===== src/rtl/approx_fp_mul_pipe.sv =====
// rtl/approx_fp_mul_pipe.sv - pipelined approximate FP multiplier (3 stages, RNE, valid/ready)
// Define APPROX_FP_MUL_EXACT_EN to use full-width significands (correctly rounded product).
module approx_fp_mul_pipe #(
   parameter int EW   = 8,
   parameter int MW   = 23,
   parameter int KEEP = 12
) (
   input  logic             clk,
   input  logic             rst,
   input  logic             in_valid,
   output logic             in_ready,
   input  logic [EW+MW:0]   a,
   input  logic [EW+MW:0]   b,
   output logic             out_valid,
   input  logic             out_ready,
   output logic [EW+MW:0]   y,
   output logic             ovf,
   output logic             unf
);

`ifdef APPROX_FP_MUL_EXACT_EN
   localparam int K = MW;
`else
   localparam int K = KEEP;
`endif
   localparam int N   = 1 + EW + MW;
   localparam int SW  = K + 1;
   localparam int PW  = 2 * K + 2;
   localparam int FW  = 2 * K + 1;
   localparam int EXW = EW + 2;

   localparam logic [EXW-1:0] BIAS = EXW'((1 << (EW - 1)) - 1);
   localparam logic [EXW-1:0] EMAX = EXW'((1 << EW) - 1);
   localparam logic [EW-1:0]  EXP_ONES = '1;
   localparam logic [N-1:0]   QNAN = {1'b0, {EW{1'b1}}, 1'b1, {(MW-1){1'b0}}};

   localparam logic [1:0] C_NORM = 2'd0;
   localparam logic [1:0] C_ZERO = 2'd1;
   localparam logic [1:0] C_INF  = 2'd2;
   localparam logic [1:0] C_NAN  = 2'd3;

   logic adv;

   // ---------------- unpack and classify ----------------
   logic          a_sign, b_sign;
   logic [EW-1:0] a_exp, b_exp;
   logic [MW-1:0] a_frac, b_frac;
   logic          a_nan, b_nan, a_inf, b_inf, a_zero, b_zero;
   logic [1:0]    cls_d;

   assign a_sign = a[N-1];
   assign b_sign = b[N-1];
   assign a_exp  = a[N-2 -: EW];
   assign b_exp  = b[N-2 -: EW];
   assign a_frac = a[MW-1:0];
   assign b_frac = b[MW-1:0];

   assign a_nan  = (a_exp == EXP_ONES) && (a_frac != '0);
   assign b_nan  = (b_exp == EXP_ONES) && (b_frac != '0);
   assign a_inf  = (a_exp == EXP_ONES) && (a_frac == '0);
   assign b_inf  = (b_exp == EXP_ONES) && (b_frac == '0);
   assign a_zero = (a_exp == '0);
   assign b_zero = (b_exp == '0);

   // Denormals count as zero here, so inf*denormal is also NaN.
   always_comb begin
      cls_d = C_NORM;
      if (a_nan || b_nan || (a_inf && b_zero) || (b_inf && a_zero))
         cls_d = C_NAN;
      else if (a_inf || b_inf)
         cls_d = C_INF;
      else if (a_zero || b_zero)
         cls_d = C_ZERO;
   end

   // ---------------- stage 1 registers ----------------
   logic          s1_valid_q, s1_sign_q;
   logic [1:0]    s1_cls_q;
   logic [EW-1:0] s1_ea_q, s1_eb_q;
   logic [SW-1:0] s1_sa_q, s1_sb_q;
   logic [SW-1:0] sa_d, sb_d;

   assign sa_d = {1'b1, a_frac[MW-1 -: K]};
   assign sb_d = {1'b1, b_frac[MW-1 -: K]};

   always_ff @(posedge clk or posedge rst) begin
      if (rst) begin
         s1_valid_q <= 1'b0;
         s1_sign_q  <= 1'b0;
         s1_cls_q   <= C_NORM;
         s1_ea_q    <= '0;
         s1_eb_q    <= '0;
         s1_sa_q    <= '0;
         s1_sb_q    <= '0;
      end else if (adv) begin
         s1_valid_q <= in_valid;
         s1_sign_q  <= a_sign ^ b_sign;
         s1_cls_q   <= cls_d;
         s1_ea_q    <= a_exp;
         s1_eb_q    <= b_exp;
         s1_sa_q    <= sa_d;
         s1_sb_q    <= sb_d;
      end
   end

   // ---------------- stage 2: significand multiply ----------------
   logic           s2_valid_q, s2_sign_q;
   logic [1:0]     s2_cls_q;
   logic [EXW-1:0] s2_esum_q, s2_esum_d;
   logic [PW-1:0]  s2_p_q, s2_p_d;

   assign s2_p_d    = PW'(s1_sa_q) * PW'(s1_sb_q);
   assign s2_esum_d = EXW'(s1_ea_q) + EXW'(s1_eb_q) - BIAS;

   always_ff @(posedge clk or posedge rst) begin
      if (rst) begin
         s2_valid_q <= 1'b0;
         s2_sign_q  <= 1'b0;
         s2_cls_q   <= C_NORM;
         s2_esum_q  <= '0;
         s2_p_q     <= '0;
      end else if (adv) begin
         s2_valid_q <= s1_valid_q;
         s2_sign_q  <= s1_sign_q;
         s2_cls_q   <= s1_cls_q;
         s2_esum_q  <= s2_esum_d;
         s2_p_q     <= s2_p_d;
      end
   end

   // ---------------- stage 3: normalise, round, pack ----------------
   logic          norm;
   logic [FW-1:0] f;
   logic [MW-1:0] frac_r;
   logic          rc;

   assign norm = s2_p_q[PW-1];
   assign f    = norm ? s2_p_q[FW-1:0] : {s2_p_q[FW-2:0], 1'b0};

   generate
      if (FW > MW) begin : g_round
         logic [MW-1:0] frac_t;
         logic [MW:0]   rnd;
         logic          g_bit, st_bit, inc;
         assign frac_t = f[FW-1 -: MW];
         assign g_bit  = f[FW-1-MW];
         if (FW - 1 - MW > 0) begin : g_sticky
            assign st_bit = |f[FW-2-MW:0];
         end else begin : g_nosticky
            assign st_bit = 1'b0;
         end
         assign inc    = g_bit && (frac_t[0] || st_bit);
         assign rnd    = {1'b0, frac_t} + (MW+1)'(inc);
         assign frac_r = rnd[MW-1:0];
         assign rc     = rnd[MW];
      end else begin : g_pad
         assign frac_r = MW'(f) << (MW - FW);
         assign rc     = 1'b0;
      end
   endgenerate

   logic [EXW-1:0] e_fin;
   logic [N-1:0]   y_d, y_q;
   logic           ovf_d, unf_d, ovf_q, unf_q, out_valid_q;

   assign e_fin = s2_esum_q + EXW'(norm) + EXW'(rc);

   always_comb begin
      y_d   = '0;
      ovf_d = 1'b0;
      unf_d = 1'b0;
      case (s2_cls_q)
         C_NAN:  y_d = QNAN;
         C_INF:  y_d = {s2_sign_q, EXP_ONES, {MW{1'b0}}};
         C_ZERO: y_d = {s2_sign_q, {EW{1'b0}}, {MW{1'b0}}};
         default: begin
            if ($signed(e_fin) >= $signed(EMAX)) begin
               y_d   = {s2_sign_q, EXP_ONES, {MW{1'b0}}};
               ovf_d = 1'b1;
            end else if ($signed(e_fin) <= $signed(EXW'(0))) begin
               y_d   = {s2_sign_q, {EW{1'b0}}, {MW{1'b0}}};
               unf_d = 1'b1;
            end else begin
               y_d   = {s2_sign_q, e_fin[EW-1:0], frac_r};
            end
         end
      endcase
   end

   always_ff @(posedge clk or posedge rst) begin
      if (rst) begin
         out_valid_q <= 1'b0;
         y_q         <= '0;
         ovf_q       <= 1'b0;
         unf_q       <= 1'b0;
      end else if (adv) begin
         out_valid_q <= s2_valid_q;
         y_q         <= y_d;
         ovf_q       <= ovf_d;
         unf_q       <= unf_d;
      end
   end

   // One enable for the whole pipe: everything moves only when the output slot frees.
   assign adv       = !out_valid_q || out_ready;
   assign in_ready  = adv;
   assign out_valid = out_valid_q;
   assign y         = y_q;
   assign ovf       = ovf_q;
   assign unf       = unf_q;

endmodule


===== config.mk =====
export PLATFORM = asap7
export DESIGN_NAME = approx_fp_mul_pipe
export DESIGN_NICKNAME = d
export VERILOG_FILES = /design/src/rtl/approx_fp_mul_pipe.sv
export SDC_FILE = /design/constraint.sdc
export NUM_CORES = 1
export LEC_CHECK = 0
export BUFFER_PORTS_ARGS = -buffer_cell BUFx2_ASAP7_75t_R
export CAP_MARGIN = 20
export CELL_PAD_IN_SITES_DETAIL_PLACEMENT = 2
export CELL_PAD_IN_SITES_GLOBAL_PLACEMENT = 2
export CORE_MARGIN = 1.2
export CORE_UTILIZATION = 44
export CORNER = BC
export DETAILED_ROUTE_END_ITERATION = 7
export PLACE_DENSITY = 0.95
export SETUP_SLACK_MARGIN = 2.0
export SLEW_MARGIN = 20
export SYNTH_ARGS = -nofsm -noshare
export SYNTH_HDL_FRONTEND = slang
export SYNTH_SLANG_ARGS = --single-unit

===== constraint.sdc =====
# times in ps, capacitances in fF
create_clock -name clk -period 1002 [get_ports clk]
set_clock_uncertainty 5 [all_clocks]
set_input_delay 200.4 -clock clk [delete_from_list [all_inputs] [get_ports clk]]
set_output_delay 200.4 -clock clk [all_outputs]
set_load 2 [all_outputs]

# Word level (Yosys, flattened, before mapping)
# Cells that the tools add are included.
totals:
  wordCells: 64
  output_inout_bits: 36
  reg_bits: 121
  inputBits: 68
op_classes:
  mul: 1
  reduce_logical: 22
  addsub: 5
  magnitude_cmp: 2
  n_mux: 12
  n_bitwise: 1
  n_eq_ne: 5
ops:
  columns: ["operator", "n"]
  rows:
  - ["$pmux 32 s3", 1]
  - ["$mux 31", 2]
  - ["$logic_not 23->1", 2]
  - ["$reduce_bool 23->1", 2]
  - ["$mul 13x13->26", 1]
  - ["$mux 25", 1]
  - ["$add 23x1->24", 1]
  - ["$add 10x1->10", 2]
  - ["$eq 8x8->1 const B", 2]
  - ["$logic_not 8->1", 2]
  - ["$ge 10x9->1 const B", 1]
  - ["$le 10x1->1 const B", 1]
  - ["$sub 9x7->10 const B", 1]
  - ["$add 8x8->9", 1]
  - ["$logic_and 1x1->1", 7]
  - ["$logic_or 1x1->1", 7]
  - ["$mux 1", 6]
  - ["$eq 2x2->1 const B", 2]
  - ["$mux 2", 2]
  - ["$reduce_or 3->1", 1]
  - ["$eq 2x1->1 const B", 1]
  - ["$logic_not 1->1", 1]
  - ["$xor 1x1->1", 1]

# Logic depth before layout (Yosys ltp)
# Gate-level depths: netlist (run 1).
logic_depth:
  ltp_word: 9
  ltp_mapped: 23
  depth_no_buf: 21

# Worst setup path after synthesis (run 1)
# Ideal clock, no wire load.
synth_timing:
  path_type: "register to register"
  startpoint: "reg s1_sa_q[2]"
  endpoint: "reg s2_p_q[21]"
  synth_period_minus_slack_ps: 592.2
  stages_incl_launch_ff: 23
  required_time_ps: 982.3
  n_path_buf: 2
  t_arrival_ps: 572.5
  slack_ps: 409.8
  setup_time_ps: 14.7
  cell_sequence: "DFFASRHQNx1 BUFx2 BUFx2 NOR2x1 FAx1 INVx1 FAx1 INVx1 FAx1 XOR2x2 FAx1 INVx1 FAx1 INVx1 NAND2x1 OR3x1 OR4x1 AND5x1 AO22x1 OA21x2 OA21x2 XNOR2x2 AO21x1"
synth_via:
  elab_chain_len: 1
synth_lines:
  columns: ["item", "line", "rtl"]
  rows:
  - ["from (decl)", "80", "logic [SW-1:0] s1_sa_q, s1_sb_q;"]
  - ["from (signal assigned)", "93", "s1_sa_q <= '0;"]
  - ["from (signal assigned)", "101", "s1_sa_q <= sa_d;"]
  - ["$mul 13x13->26", "112", "assign s2_p_d = PW'(s1_sa_q) * PW'(s1_sb_q);"]
  - ["to (signal assigned)", "127", "s2_p_q <= s2_p_d;"]
  - ["to (decl)", "110", "logic [PW-1:0] s2_p_q, s2_p_d;"]
# Every way passes these cells.
# A chain may end at the register's enable or synchronous reset.

# Worst setup path after layout (run 1)
layout_timing:
  startpoint: "reg s2_p_q[25]"
  endpoint: "reg y_q[1], in the netlist y[1]"
layout_via:
  elab_chain_len: 9
  word_cells_on_any_way: 11
  cone_classes: "add/sub (3); order compare (2); mux (4); reduce/logical (2)"
layout_lines:
  columns: ["item", "line", "rtl"]
  rows:
  - ["$mux 25", "138", "assign f = norm ? s2_p_q[FW-1:0] : {s2_p_q[FW-2:0], 1'b0};"]
  - ["$logic_or 1x1->1", "152", "assign inc = g_bit && (frac_t[0] || st_bit);"]
  - ["$logic_and 1x1->1", "152", null]
  - ["$add 23x1->24", "153", "assign rnd = {1'b0, frac_t} + (MW+1)'(inc);"]
  - ["$add 10x1->10", "166", "assign e_fin = s2_esum_q + EXW'(norm) + EXW'(rc);"]
  - ["$le 10x1->1", "180", "end else if ($signed(e_fin) <= $signed(EXW'(0))) begin"]
  - ["$mux 31", "180", null]
  - ["$mux 31 (*)", "177", "if ($signed(e_fin) >= $signed(EMAX)) begin"]
  - ["$pmux 32 s3 (*)", "172", "case (s2_cls_q)"]
  - ["to (signal assigned)", "198", "y_q <= y_d;"]
  - ["to (decl)", "163", "logic [N-1:0] y_d, y_q;"]
# Every way passes the cells marked *; elsewhere a longest branch is shown, timed or not.

==> results.json, run 1 <==
{
  "critical-path-top-delay-family": "simple AND/OR/NAND/NOR gates",
  "ctsHoldBuffers": 0,
  "core_area_um2": 405,
  "placementRows": 74,
  "timing.hold.worst_path_depth": 1,
  "reg2reg_from": "s2_p_q[25]$_DFFE_PP0P_",
  "starting_density_of_the_core": 0.449,
  "n_antenna_cell": 0,
  "first_iter_violations": 309,
  "synth_largest_type_area_fraction": 0.251,
  "min_from": "s2_valid_q$_DFFE_PP0P_",
  "htree_levels": 4,
  "cp_cell_sequence": "INVx1, AND2x2, OR4x1, OR3x1, NOR2x1, NAND3x1, OR5x1, OR3x1, FAx1, INVx1, OR4x1, OR3x1, OR2x2, OR3x1, NAND2x1, AOI22x1, NAND2x1, OR3x1, OR4x1, OAI21x1",
  "cts-root-to-sink-buffers": 2,
  "place.detailed.hpwl_um": 3600,
  "postCtsSetupRepairBufs": 0,
  "grt_usage": 0.114,
  "holdCritPathClass": "reg -> reg",
  "synth_warnings": 1,
  "async_flop_share": 1.00,
  "final_hold_viol_count": 0,
  "worst-endpoint-required_ps": 1051,
  "critPathLaunchType": "flop",
  "m3_length_um": 2500,
  "ios": 104,
  "clock-root-buffer": "BUFx4_ASAP7_75t_R",
  "tns_ps": 0,
  "report.final.setup_viol": 0,
  "cts.sinks": 120,
  "globalRouteOverflowTotal": 0,
  "netlist.top_cell.by_area": "DFFASRHQNx1_ASAP7_75t_R",
  "fmax_ghz": 1.46,
  "min_to": "out_valid$_DFFE_PP0P_",
  "synth-seq-cells": 120,
  "detailed_routing_wirelength_on_m2_um": 1750,
  "post_cts.resized_instances": 0,
  "slowest_delay_ps": 85,
  "finalWeightedCongestion": 0.571,
  "fin_crit_ps": 685,
  "slew_violations": 0,
  "share_of_final_layout_standard_cells_stronger_than_drive_strength_1": 0.273,
  "arrival_ps": 734,
  "synthFlopType": "DFFASRHQNx1_ASAP7_75t_R",
  "detail_route.wl_per_cell_um": 2.64,
  "clock_slew_seen_by_the_registers_of_the_worst_setup_and_hold_paths_ps": 14,
  "critPathKind": "reg -> reg",
  "cp_common_cell": "OR3x1_ASAP7_75t_R",
  "route.antenna.remaining_nets": 0,
  "largest_net_degree_at_the_start_of_global_routing": 102,
  "drc_errors": 0,
  "signed_area_change_from_the_synthesized_netlist_to_the_final_layout_pct": 9.11,
  "die_width_um": 22.7,
  "drt-pass1-iter-count": 4,
  "m4RoutedLength_um": 395,
  "cp.buffers_inverters": 2,
  "run_status": "finished clean",
  "via_count": 12969,
  "port_buffers": 103,
  "cts_tree": "built",
  "setup_repair_after_global_routing_missed_its_margin": "no",
  "path_max_fanout": 26,
  "cp_slowest_cell": "OR3x1_ASAP7_75t_R",
  "final_non_filler_cell_total": 1797,
  "grt_pass1_vias": 13171,
  "die_area_um2": 516,
  "reg2reg_depth": 20,
  "routed_wl_um": 4740,
  "timing.max_cap.violations": 0,
  "ys_top_cells_by_count": "INVx1_ASAP7_75t_R (265), NOR2x1_ASAP7_75t_R (215), DFFASRHQNx1_ASAP7_75t_R (120), FAx1_ASAP7_75t_R (120), AO21x1_ASAP7_75t_R (107)",
  "insertion_delay_ps": 65,
  "timing.rr.end": "y[1]$_DFFE_PP0P_",
  "via_count_normalized_by_instance_count": 7.22,
  "synth.most_common_cell": "INVx1_ASAP7_75t_R",
  "period_share": 0.684,
  "timing.slew.headroom": 0.194,
  "synth.area.top_cells": "DFFASRHQNx1_ASAP7_75t_R (25%), FAx1_ASAP7_75t_R (13%), NOR2x1_ASAP7_75t_R (10%)",
  "grt_first_pass_wirelength_um": 7440,
  "dieHeight_um": 22.7,
  "cts_buffers": 17,
  "synth_seq_area_share": 0.251,
  "summed_instance_area_of_the_synthesized_netlist_um2": 182,
  "synth.distinct_cells": 42,
  "syn_area_per_cell_um2": 0.123,
  "nNetsFinal": 1826,
  "post_synth_inst_count": 1474,
  "critical_path.endpoint_type": "flop",
  "max_slew.worst_pin.slew_ps": 258,
  "post-place-cells": 1767,
  "reg2reg_slack_ps": 317
}
==> sequential cells by signal (all words and copies together) (netlist names), 2 cells and up <==
| register | cells |
|---|---|
| s2_p_q | 26 |
| s1_sb_q | 12 |
| s1_eb_q | 8 |
| s1_ea_q | 8 |
| y | 32 |
| s1_cls_q | 2 |
| s2_cls_q | 2 |
| s1_sa_q | 13 |
| s2_esum_q | 10 |
==> routing by layer <==
layer	track usage	share of wire	up-vias
M4	0.0221	0.083	78
M6	0	0	0
M7	0	0	-
M2	0.255	0.37	7571
M1	-	-	4591
M5	0.0209	0.020	0
M3	0.252	0.53	729
==> final cells by class <==
cell class,instances,area (µm²)
inverter,266,11.8
tie,120,5.25
clock inverter,9,0.802
timing repair buffer,109,8.33
fill,2640,207
tap,148,4.32
multi-input combinational,1004,118
clock buffer,21,4.02
sequential,120,45.5
==> worst max path at each step <==
stage	slack, ps	cells past startpoint	to	startpoint
after detailed placement	324	20	y[1]$_DFFE_PP0P_	s2_p_q[25]$_DFFE_PP0P_
after CTS	319	20	y[1]$_DFFE_PP0P_	s2_p_q[25]$_DFFE_PP0P_
after global routing	295	20	y[1]$_DFFE_PP0P_	s2_p_q[25]$_DFFE_PP0P_
after floorplan	410	22	s2_p_q[21]$_DFFE_PP0P_	s1_sa_q[2]$_DFFE_PP0P_
after global placement	340	20	y[1]$_DFFE_PP0P_	s2_p_q[25]$_DFFE_PP0P_
final	317	20	y[1]$_DFFE_PP0P_	s2_p_q[25]$_DFFE_PP0P_
==> layout by cell type (no fill, tap or decap), types with 6 or more instances in the layout <==
cell | netlist | routed
INVx1_ASAP7_75t_R | 265 | 263
NOR2x1_ASAP7_75t_R | 215 | 215
FAx1_ASAP7_75t_R | 120 | 120
DFFASRHQNx1_ASAP7_75t_R | 120 | 120
TIEHIx1_ASAP7_75t_R | 1 | 120
AO21x1_ASAP7_75t_R | 107 | 107
BUFx2_ASAP7_75t_R | 79 | 104
XNOR2x2_ASAP7_75t_R | 75 | 75
AND2x2_ASAP7_75t_R | 67 | 67
OR2x2_ASAP7_75t_R | 52 | 52
OR3x1_ASAP7_75t_R | 50 | 50
NAND2x1_ASAP7_75t_R | 37 | 37
XOR2x2_ASAP7_75t_R | 37 | 37
OA21x2_ASAP7_75t_R | 29 | 29
OR4x1_ASAP7_75t_R | 27 | 27
MAJx2_ASAP7_75t_R | 25 | 25
OAI22x1_ASAP7_75t_R | 22 | 22
AND3x1_ASAP7_75t_R | 20 | 20
OAI21x1_ASAP7_75t_R | 20 | 20
AOI21x1_ASAP7_75t_R | 18 | 18
OA211x2_ASAP7_75t_R | 16 | 16
BUFx10_ASAP7_75t_R | 0 | 16
OR5x1_ASAP7_75t_R | 13 | 13
AND4x1_ASAP7_75t_R | 10 | 10
AOI22x1_ASAP7_75t_R | 8 | 8
INVx3_ASAP7_75t_R | 0 | 6
INVx5_ASAP7_75t_R | 1 | 6
==> through the flow <==
step | worst slack, ps | hold slack, ps | util | area [µm²]
finish | 317 | 28.6 | 0.490 | 198
global route | 295 | 30.3 | 0.490 | 198
CTS | 319 | 30.8 | 0.490 | 198
detailed placement | 324 | 32.0 | 0.478 | 193
global placement | 340 | 31.7 | 0.477 | 193
floorplan | 410 | 30.6 | - | 187
==> logic make-up after synthesis <==
group           count (synthesis)  synth area share
buf+inv                       349            0.0985
compound gates                239             0.143
fa+ha+maj                     145             0.153
flops                         120             0.251
xor+xnor                      116             0.103
simple gates                  504             0.252
other cells                     1          0.000241
Power of run 1 is left out: the tool's default activity adds up to more than one toggle a clock period on the data nets, which glitch-free logic cannot reach.
==> inputs of run 2 (changes only) <==
CORE_UTILIZATION = 41   (was 44)
PLACE_DENSITY = 0.91   (was 0.95)
clock period = 710 ps   (was 1002 ps; I/O delays follow)
==> run 2 against run 1 <==
Flip-flop and latch count did not move. Register-to-register slack got worse by 260 ps. Global-route usage is 1.5 points lower. Hold slack improved by 3.8 ps. Critical path depth shrank 3. Utilization decreased by 2.9 points. Count of clock-buffer cells in the layout unchanged. Critical path type unchanged. Largest cell class unchanged.
==> results.json, run 2 (synthesis gave the netlist of run 1 again) <==
{
  "fmax_ghz": 1.52,
  "seqCellArea_um2": 45.5,
  "placementRows": 77,
  "area_used_by_multi_input_combinational_logic_um2": 118,
  "cts_buffers": 17,
  "n_antenna_cell": 0,
  "layout.filler_cells": 2809,
  "period_share": 0.926,
  "die_area_um2": 550,
  "grt_usage": 0.0986,
  "port_buffers": 103,
  "nNetsFinal": 1847,
  "drt-pass1-iter-count": 4,
  "timing.slew.headroom": 0.324,
  "mostFrequentLayoutCells": "INVx1_ASAP7_75t_R (263), NOR2x1_ASAP7_75t_R (215), FAx1_ASAP7_75t_R (120), DFFASRHQNx1_ASAP7_75t_R (120), TIEHIx1_ASAP7_75t_R (120)",
  "routed_wl_um": 4450,
  "postCtsSetupRepairBufs": 0,
  "largest_net_degree_at_the_start_of_global_routing": 79,
  "holdCritPathClass": "reg -> reg",
  "cts_tree": "built",
  "m4RoutedLength_um": 266,
  "detailed_routing_wirelength_on_m2_um": 1730,
  "critPathLaunchType": "flop",
  "ios": 104,
  "starting_density_of_the_core": 0.417,
  "tns_ps": 0,
  "largest_register_ffs": 32,
  "first_iter_violations": 251,
  "slew_violations": 0,
  "dieHeight_um": 23.4,
  "final_hold_viol_count": 0,
  "grt_pass1_vias": 12995,
  "ctsHoldBuffers": 0,
  "timing.hold.worst_path_depth": 1,
  "place.detailed.hpwl_um": 3400,
  "critPathKind": "reg -> reg",
  "reg2reg_slack_ps": 53,
  "arrival_ps": 702,
  "globalRouteOverflowTotal": 0,
  "cts-root-to-sink-buffers": 2,
  "post_cts.resized_instances": 0,
  "cts.sinks": 120,
  "via_count_normalized_by_instance_count": 6.99,
  "drc_errors": 0,
  "finalWeightedCongestion": 0.587,
  "detail_route.wl_per_cell_um": 2.44,
  "layout.cells.most_common": "INVx1_ASAP7_75t_R",
  "signed_area_change_from_the_synthesized_netlist_to_the_final_layout_pct": 10.6,
  "htree_levels": 4,
  "reg2reg_from": "s1_sb_q[2]$_DFFE_PP0P_",
  "max_slew.worst_pin.slew_ps": 216,
  "timing.rr.end": "s2_p_q[24]$_DFFE_PP0P_",
  "clock-root-buffer": "BUFx4_ASAP7_75t_R",
  "report.final.setup_viol": 0,
  "critical_path.endpoint_type": "flop",
  "min_from": "s2_valid_q$_DFFE_PP0P_",
  "via_count": 12762,
  "reg2reg_depth": 17,
  "clock_slew_seen_by_the_registers_of_the_worst_setup_and_hold_paths_ps": 13,
  "grt_first_pass_wirelength_um": 7060,
  "min_to": "out_valid$_DFFE_PP0P_",
  "die_width_um": 23.4,
  "route.antenna.remaining_nets": 0,
  "run_status": "finished clean",
  "core_area_um2": 436,
  "setup_repair_after_global_routing_missed_its_margin": "no",
  "m3_length_um": 2360,
  "insertion_delay_ps": 65,
  "path_max_fanout": 10,
  "fin_crit_ps": 657,
  "share_of_final_layout_standard_cells_stronger_than_drive_strength_1": 0.283,
  "timing.max_cap.violations": 0,
  "worst-endpoint-required_ps": 755
}
-- run 2: worst max-delay path by stage --
stage / from / endpoint / slack, ps / cells after the start
5_1_grt: s1_sb_q[2]$_DFFE_PP0P_ / s2_p_q[24]$_DFFE_PP0P_ / 24 / 17
3_5_place_dp: s1_sb_q[2]$_DFFE_PP0P_ / s2_p_q[24]$_DFFE_PP0P_ / 58 / 17
3_3_place_gp: s2_p_q[25]$_DFFE_PP0P_ / y[1]$_DFFE_PP0P_ / 71 / 21
4_1_cts: s2_p_q[25]$_DFFE_PP0P_ / y[1]$_DFFE_PP0P_ / 54 / 21
2_1_floorplan: s1_sa_q[2]$_DFFE_PP0P_ / s2_p_q[21]$_DFFE_PP0P_ / 118 / 22
6_report: s1_sb_q[2]$_DFFE_PP0P_ / s2_p_q[24]$_DFFE_PP0P_ / 53 / 17
-- run 2: metrics by stage --
step / cell area (µm²) / hold slack [ps] / util / setup WS, ps / cells
floorplan: 187 / 30.6 / - / 118 / 1593
global placement: 195 / 32.2 / 0.448 / 71.0 / 1793
detailed placement: 195 / 31.4 / 0.448 / 57.9 / 1793
CTS: 201 / 32.5 / 0.460 / 53.7 / 1825
global route: 201 / 33.2 / 0.461 / 24.1 / 1826
finish: 201 / 32.4 / 0.461 / 52.5 / 1826
-- run 2: critical path, cell delays in order, from the launching register on --
cell	delay [ps]
DFFASRHQNx1_ASAP7_75t_R	74
BUFx3_ASAP7_75t_R	33
OR2x2_ASAP7_75t_R	21
FAx1_ASAP7_75t_R	46
FAx1_ASAP7_75t_R	38
INVx1_ASAP7_75t_R	14
FAx1_ASAP7_75t_R	53
XOR2x2_ASAP7_75t_R	34
FAx1_ASAP7_75t_R	105
OR2x2_ASAP7_75t_R	39
OR3x1_ASAP7_75t_R	22
OA21x2_ASAP7_75t_R	14
AND3x1_ASAP7_75t_R	17
AO32x1_ASAP7_75t_R	28
OR3x1_ASAP7_75t_R	27
AO21x1_ASAP7_75t_R	29
NAND2x1_ASAP7_75t_R	17
OA211x2_ASAP7_75t_R	22
-- run 2: layout make-up --
cell class,count,share of cell area
flip-flops and latches,120,0.226
well taps,154,0.0224
tie cells,120,0.0261
multi-input cells,1004,0.588
clock inverters,11,0.00711
repair buffers,130,0.0509
inverters,266,0.0585
clock buffers,21,0.0203
-- run 2: routing by layer --
metal | part of all wire | vias up | track usage
M1 | - | 4634 | -
M2 | 0.39 | 7533 | 0.221
M3 | 0.53 | 515 | 0.215
M4 | 0.060 | 80 | 0.0202
M5 | 0.020 | 0 | 0.0199
M6 | 0 | 0 | 0
M7 | 0 | - | 0
Power of run 2 is left out for the same reason.
==> inputs of run 3 (changes only) <==
BUFFER_PORTS_ARGS = not set   (was -buffer_cell BUFx2_ASAP7_75t_R)
CORE_UTILIZATION = 43   (was 41)
DONT_BUFFER_PORTS = 1   (was not set)
==> run 3 against run 2 <==
Sequential share of layout area grew 0.90 points. Register-to-register slack lost 15 ps. Die area shrank 4.2%. Critical path depth shrank 1. Via count shrank 2.1%.
==> results.json, run 3 (synthesis gave the netlist of run 1 again) <==
{
  "run_status": "finished clean",
  "cts-root-to-sink-buffers": 2,
  "via_count_normalized_by_instance_count": 7.28,
  "cts_buffers": 17,
  "reg2reg_slack_ps": 37,
  "largest_net_degree_at_the_start_of_global_routing": 76,
  "post_cts.resized_instances": 0,
  "fmax_ghz": 1.49,
  "ctsHoldBuffers": 0,
  "cts_tree": "built",
  "place.detailed.hpwl_um": 3400,
  "ios": 104,
  "via_count": 12497,
  "dieHeight_um": 22.9,
  "worst-endpoint-required_ps": 753,
  "grt_use_m3": 0.216,
  "mostFrequentLayoutCells": "INVx1_ASAP7_75t_R (263), NOR2x1_ASAP7_75t_R (215), FAx1_ASAP7_75t_R (120), DFFASRHQNx1_ASAP7_75t_R (120), TIEHIx1_ASAP7_75t_R (120)",
  "largest_register_ffs": 32,
  "period_share": 0.947,
  "grt_use_m4": 0.0309,
  "path_max_fanout": 15,
  "min_to": "y[31]$_DFFE_PP0P_",
  "htree_levels": 4,
  "insertion_delay_ps": 70,
  "cts.sinks": 120,
  "grt_first_pass_wirelength_um": 7010,
  "starting_density_of_the_core": 0.438,
  "layout.cells.most_common": "INVx1_ASAP7_75t_R",
  "grt_most_used_layer": "M2",
  "die_width_um": 22.9,
  "finalWeightedCongestion": 0.585,
  "grt_pass1_vias": 12577,
  "critPathKind": "reg -> reg",
  "timing.rr.end": "s2_p_q[24]$_DFFE_PP0P_",
  "cp_slowest_cell": "FAx1_ASAP7_75t_R",
  "slew_violations": 0,
  "critPathLaunchType": "flop",
  "timing.max_cap.violations": 0,
  "timing.slew.headroom": 0.309,
  "signed_area_change_from_the_synthesized_netlist_to_the_final_layout_pct": 6.38,
  "postCtsSetupRepairBufs": 0,
  "placementRows": 75,
  "routed_wl_um": 4410,
  "route.antenna.remaining_nets": 0,
  "slowest_delay_ps": 117,
  "core_area_um2": 414,
  "n_antenna_cell": 0,
  "cp_common_cell": "FAx1_ASAP7_75t_R",
  "min_from": "s2_sign_q$_DFFE_PP0P_",
  "arrival_ps": 715,
  "detail_route.wl_per_cell_um": 2.57,
  "drc_errors": 0,
  "nNetsFinal": 1742,
  "report.final.setup_viol": 0,
  "max_slew.worst_pin.slew_ps": 221,
  "reg2reg_depth": 16,
  "reg2reg_from": "s1_sb_q[1]$_DFFE_PP0P_",
  "cp_cell_sequence": "NOR2x1, FAx1, INVx1, FAx1, XOR2x2, AND3x1, FAx1, OR2x2, OR3x1, OA21x2, AND3x1, AO32x1, OR3x1, AO21x1, NAND2x1, OA211x2",
  "globalRouteOverflowTotal": 0,
  "final_hold_viol_count": 0,
  "layout.filler_cells": 2645,
  "grtUsagem2": 0.236,
  "die_area_um2": 527,
  "port_buffers": 0,
  "clock_slew_seen_by_the_registers_of_the_worst_setup_and_hold_paths_ps": 13,
  "critical_path.endpoint_type": "flop",
  "timing.hold.worst_path_depth": 1,
  "share_of_final_layout_standard_cells_stronger_than_drive_strength_1": 0.235,
  "holdCritPathClass": "reg -> reg",
  "fin_crit_ps": 673,
  "first_iter_violations": 378,
  "drt-pass1-iter-count": 4,
  "clock-root-buffer": "BUFx4_ASAP7_75t_R",
  "area_used_by_multi_input_combinational_logic_um2": 118,
  "grt_usage": 0.103,
  "tns_ps": 0,
  "setup_repair_after_global_routing_missed_its_margin": "no",
  "seqCellArea_um2": 45.5
}
-- run 3: worst max path at each step --
stage / from / endpoint / depth (start not counted)
floorplan: s1_sa_q[2]$_DFFE_PP0P_ / s2_p_q[21]$_DFFE_PP0P_ / 22
global placement: s2_p_q[25]$_DFFE_PP0P_ / y[1]$_DFFE_PP0P_ / 21
detailed placement: s1_sb_q[1]$_DFFE_PP0P_ / s2_p_q[24]$_DFFE_PP0P_ / 16
CTS: s1_sb_q[1]$_DFFE_PP0P_ / s2_p_q[24]$_DFFE_PP0P_ / 16
global route: s1_sb_q[1]$_DFFE_PP0P_ / s2_p_q[24]$_DFFE_PP0P_ / 16
finish: s1_sb_q[1]$_DFFE_PP0P_ / s2_p_q[24]$_DFFE_PP0P_ / 16
-- run 3: worst max-delay path, delay by kind of cell (launching register included) --
| family | cells | cell delay (ps) |
|---|---|---|
| adder cells (fa/ha/maj) | 3 | 218 |
| AND/OR/NAND/NOR | 7 | 190 |
| AO/OA/AOI/OAI | 4 | 91 |
| flip-flops | 1 | 85 |
| XOR/XNOR | 1 | 38 |
| buffers and inverters | 1 | 15 |
-- run 3: per-stage QoR --
| stage | worst slack [ps] | utilization | hold slack, ps | cell area, µm² | cells |
|---|---|---|---|---|---|
| floorplan | 118 | - | 30.6 | 187 | 1593 |
| global placement | 69.3 | 0.452 | 32.0 | 187 | 1685 |
| detailed placement | 51.4 | 0.452 | 33.3 | 187 | 1685 |
| CTS | 39.9 | 0.466 | 32.8 | 193 | 1717 |
| global route | 14.4 | 0.466 | 34.3 | 193 | 1717 |
| finish | 37.4 | 0.466 | 31.5 | 193 | 1717 |
-- run 3: final cells by class --
cell class / instances / share of cell area
timing repair buffer: 25 / 0.0119
tap: 150 / 0.0226
clock inverter: 13 / 0.0112
inverter: 266 / 0.0608
clock buffer: 19 / 0.0190
tie: 120 / 0.0272
sequential: 120 / 0.236
multi-input combinational: 1004 / 0.612
-- run 3: routing by layer --
layer / vias to the layer above / wire (µm)
M2: 7379 / 1670
M5: 0 / 92
M3: 618 / 2270
M1: 4423 / -
M4: 77 / 375
M6: 0 / 0
M7: - / 0
Power of run 3 is left out for the same reason.
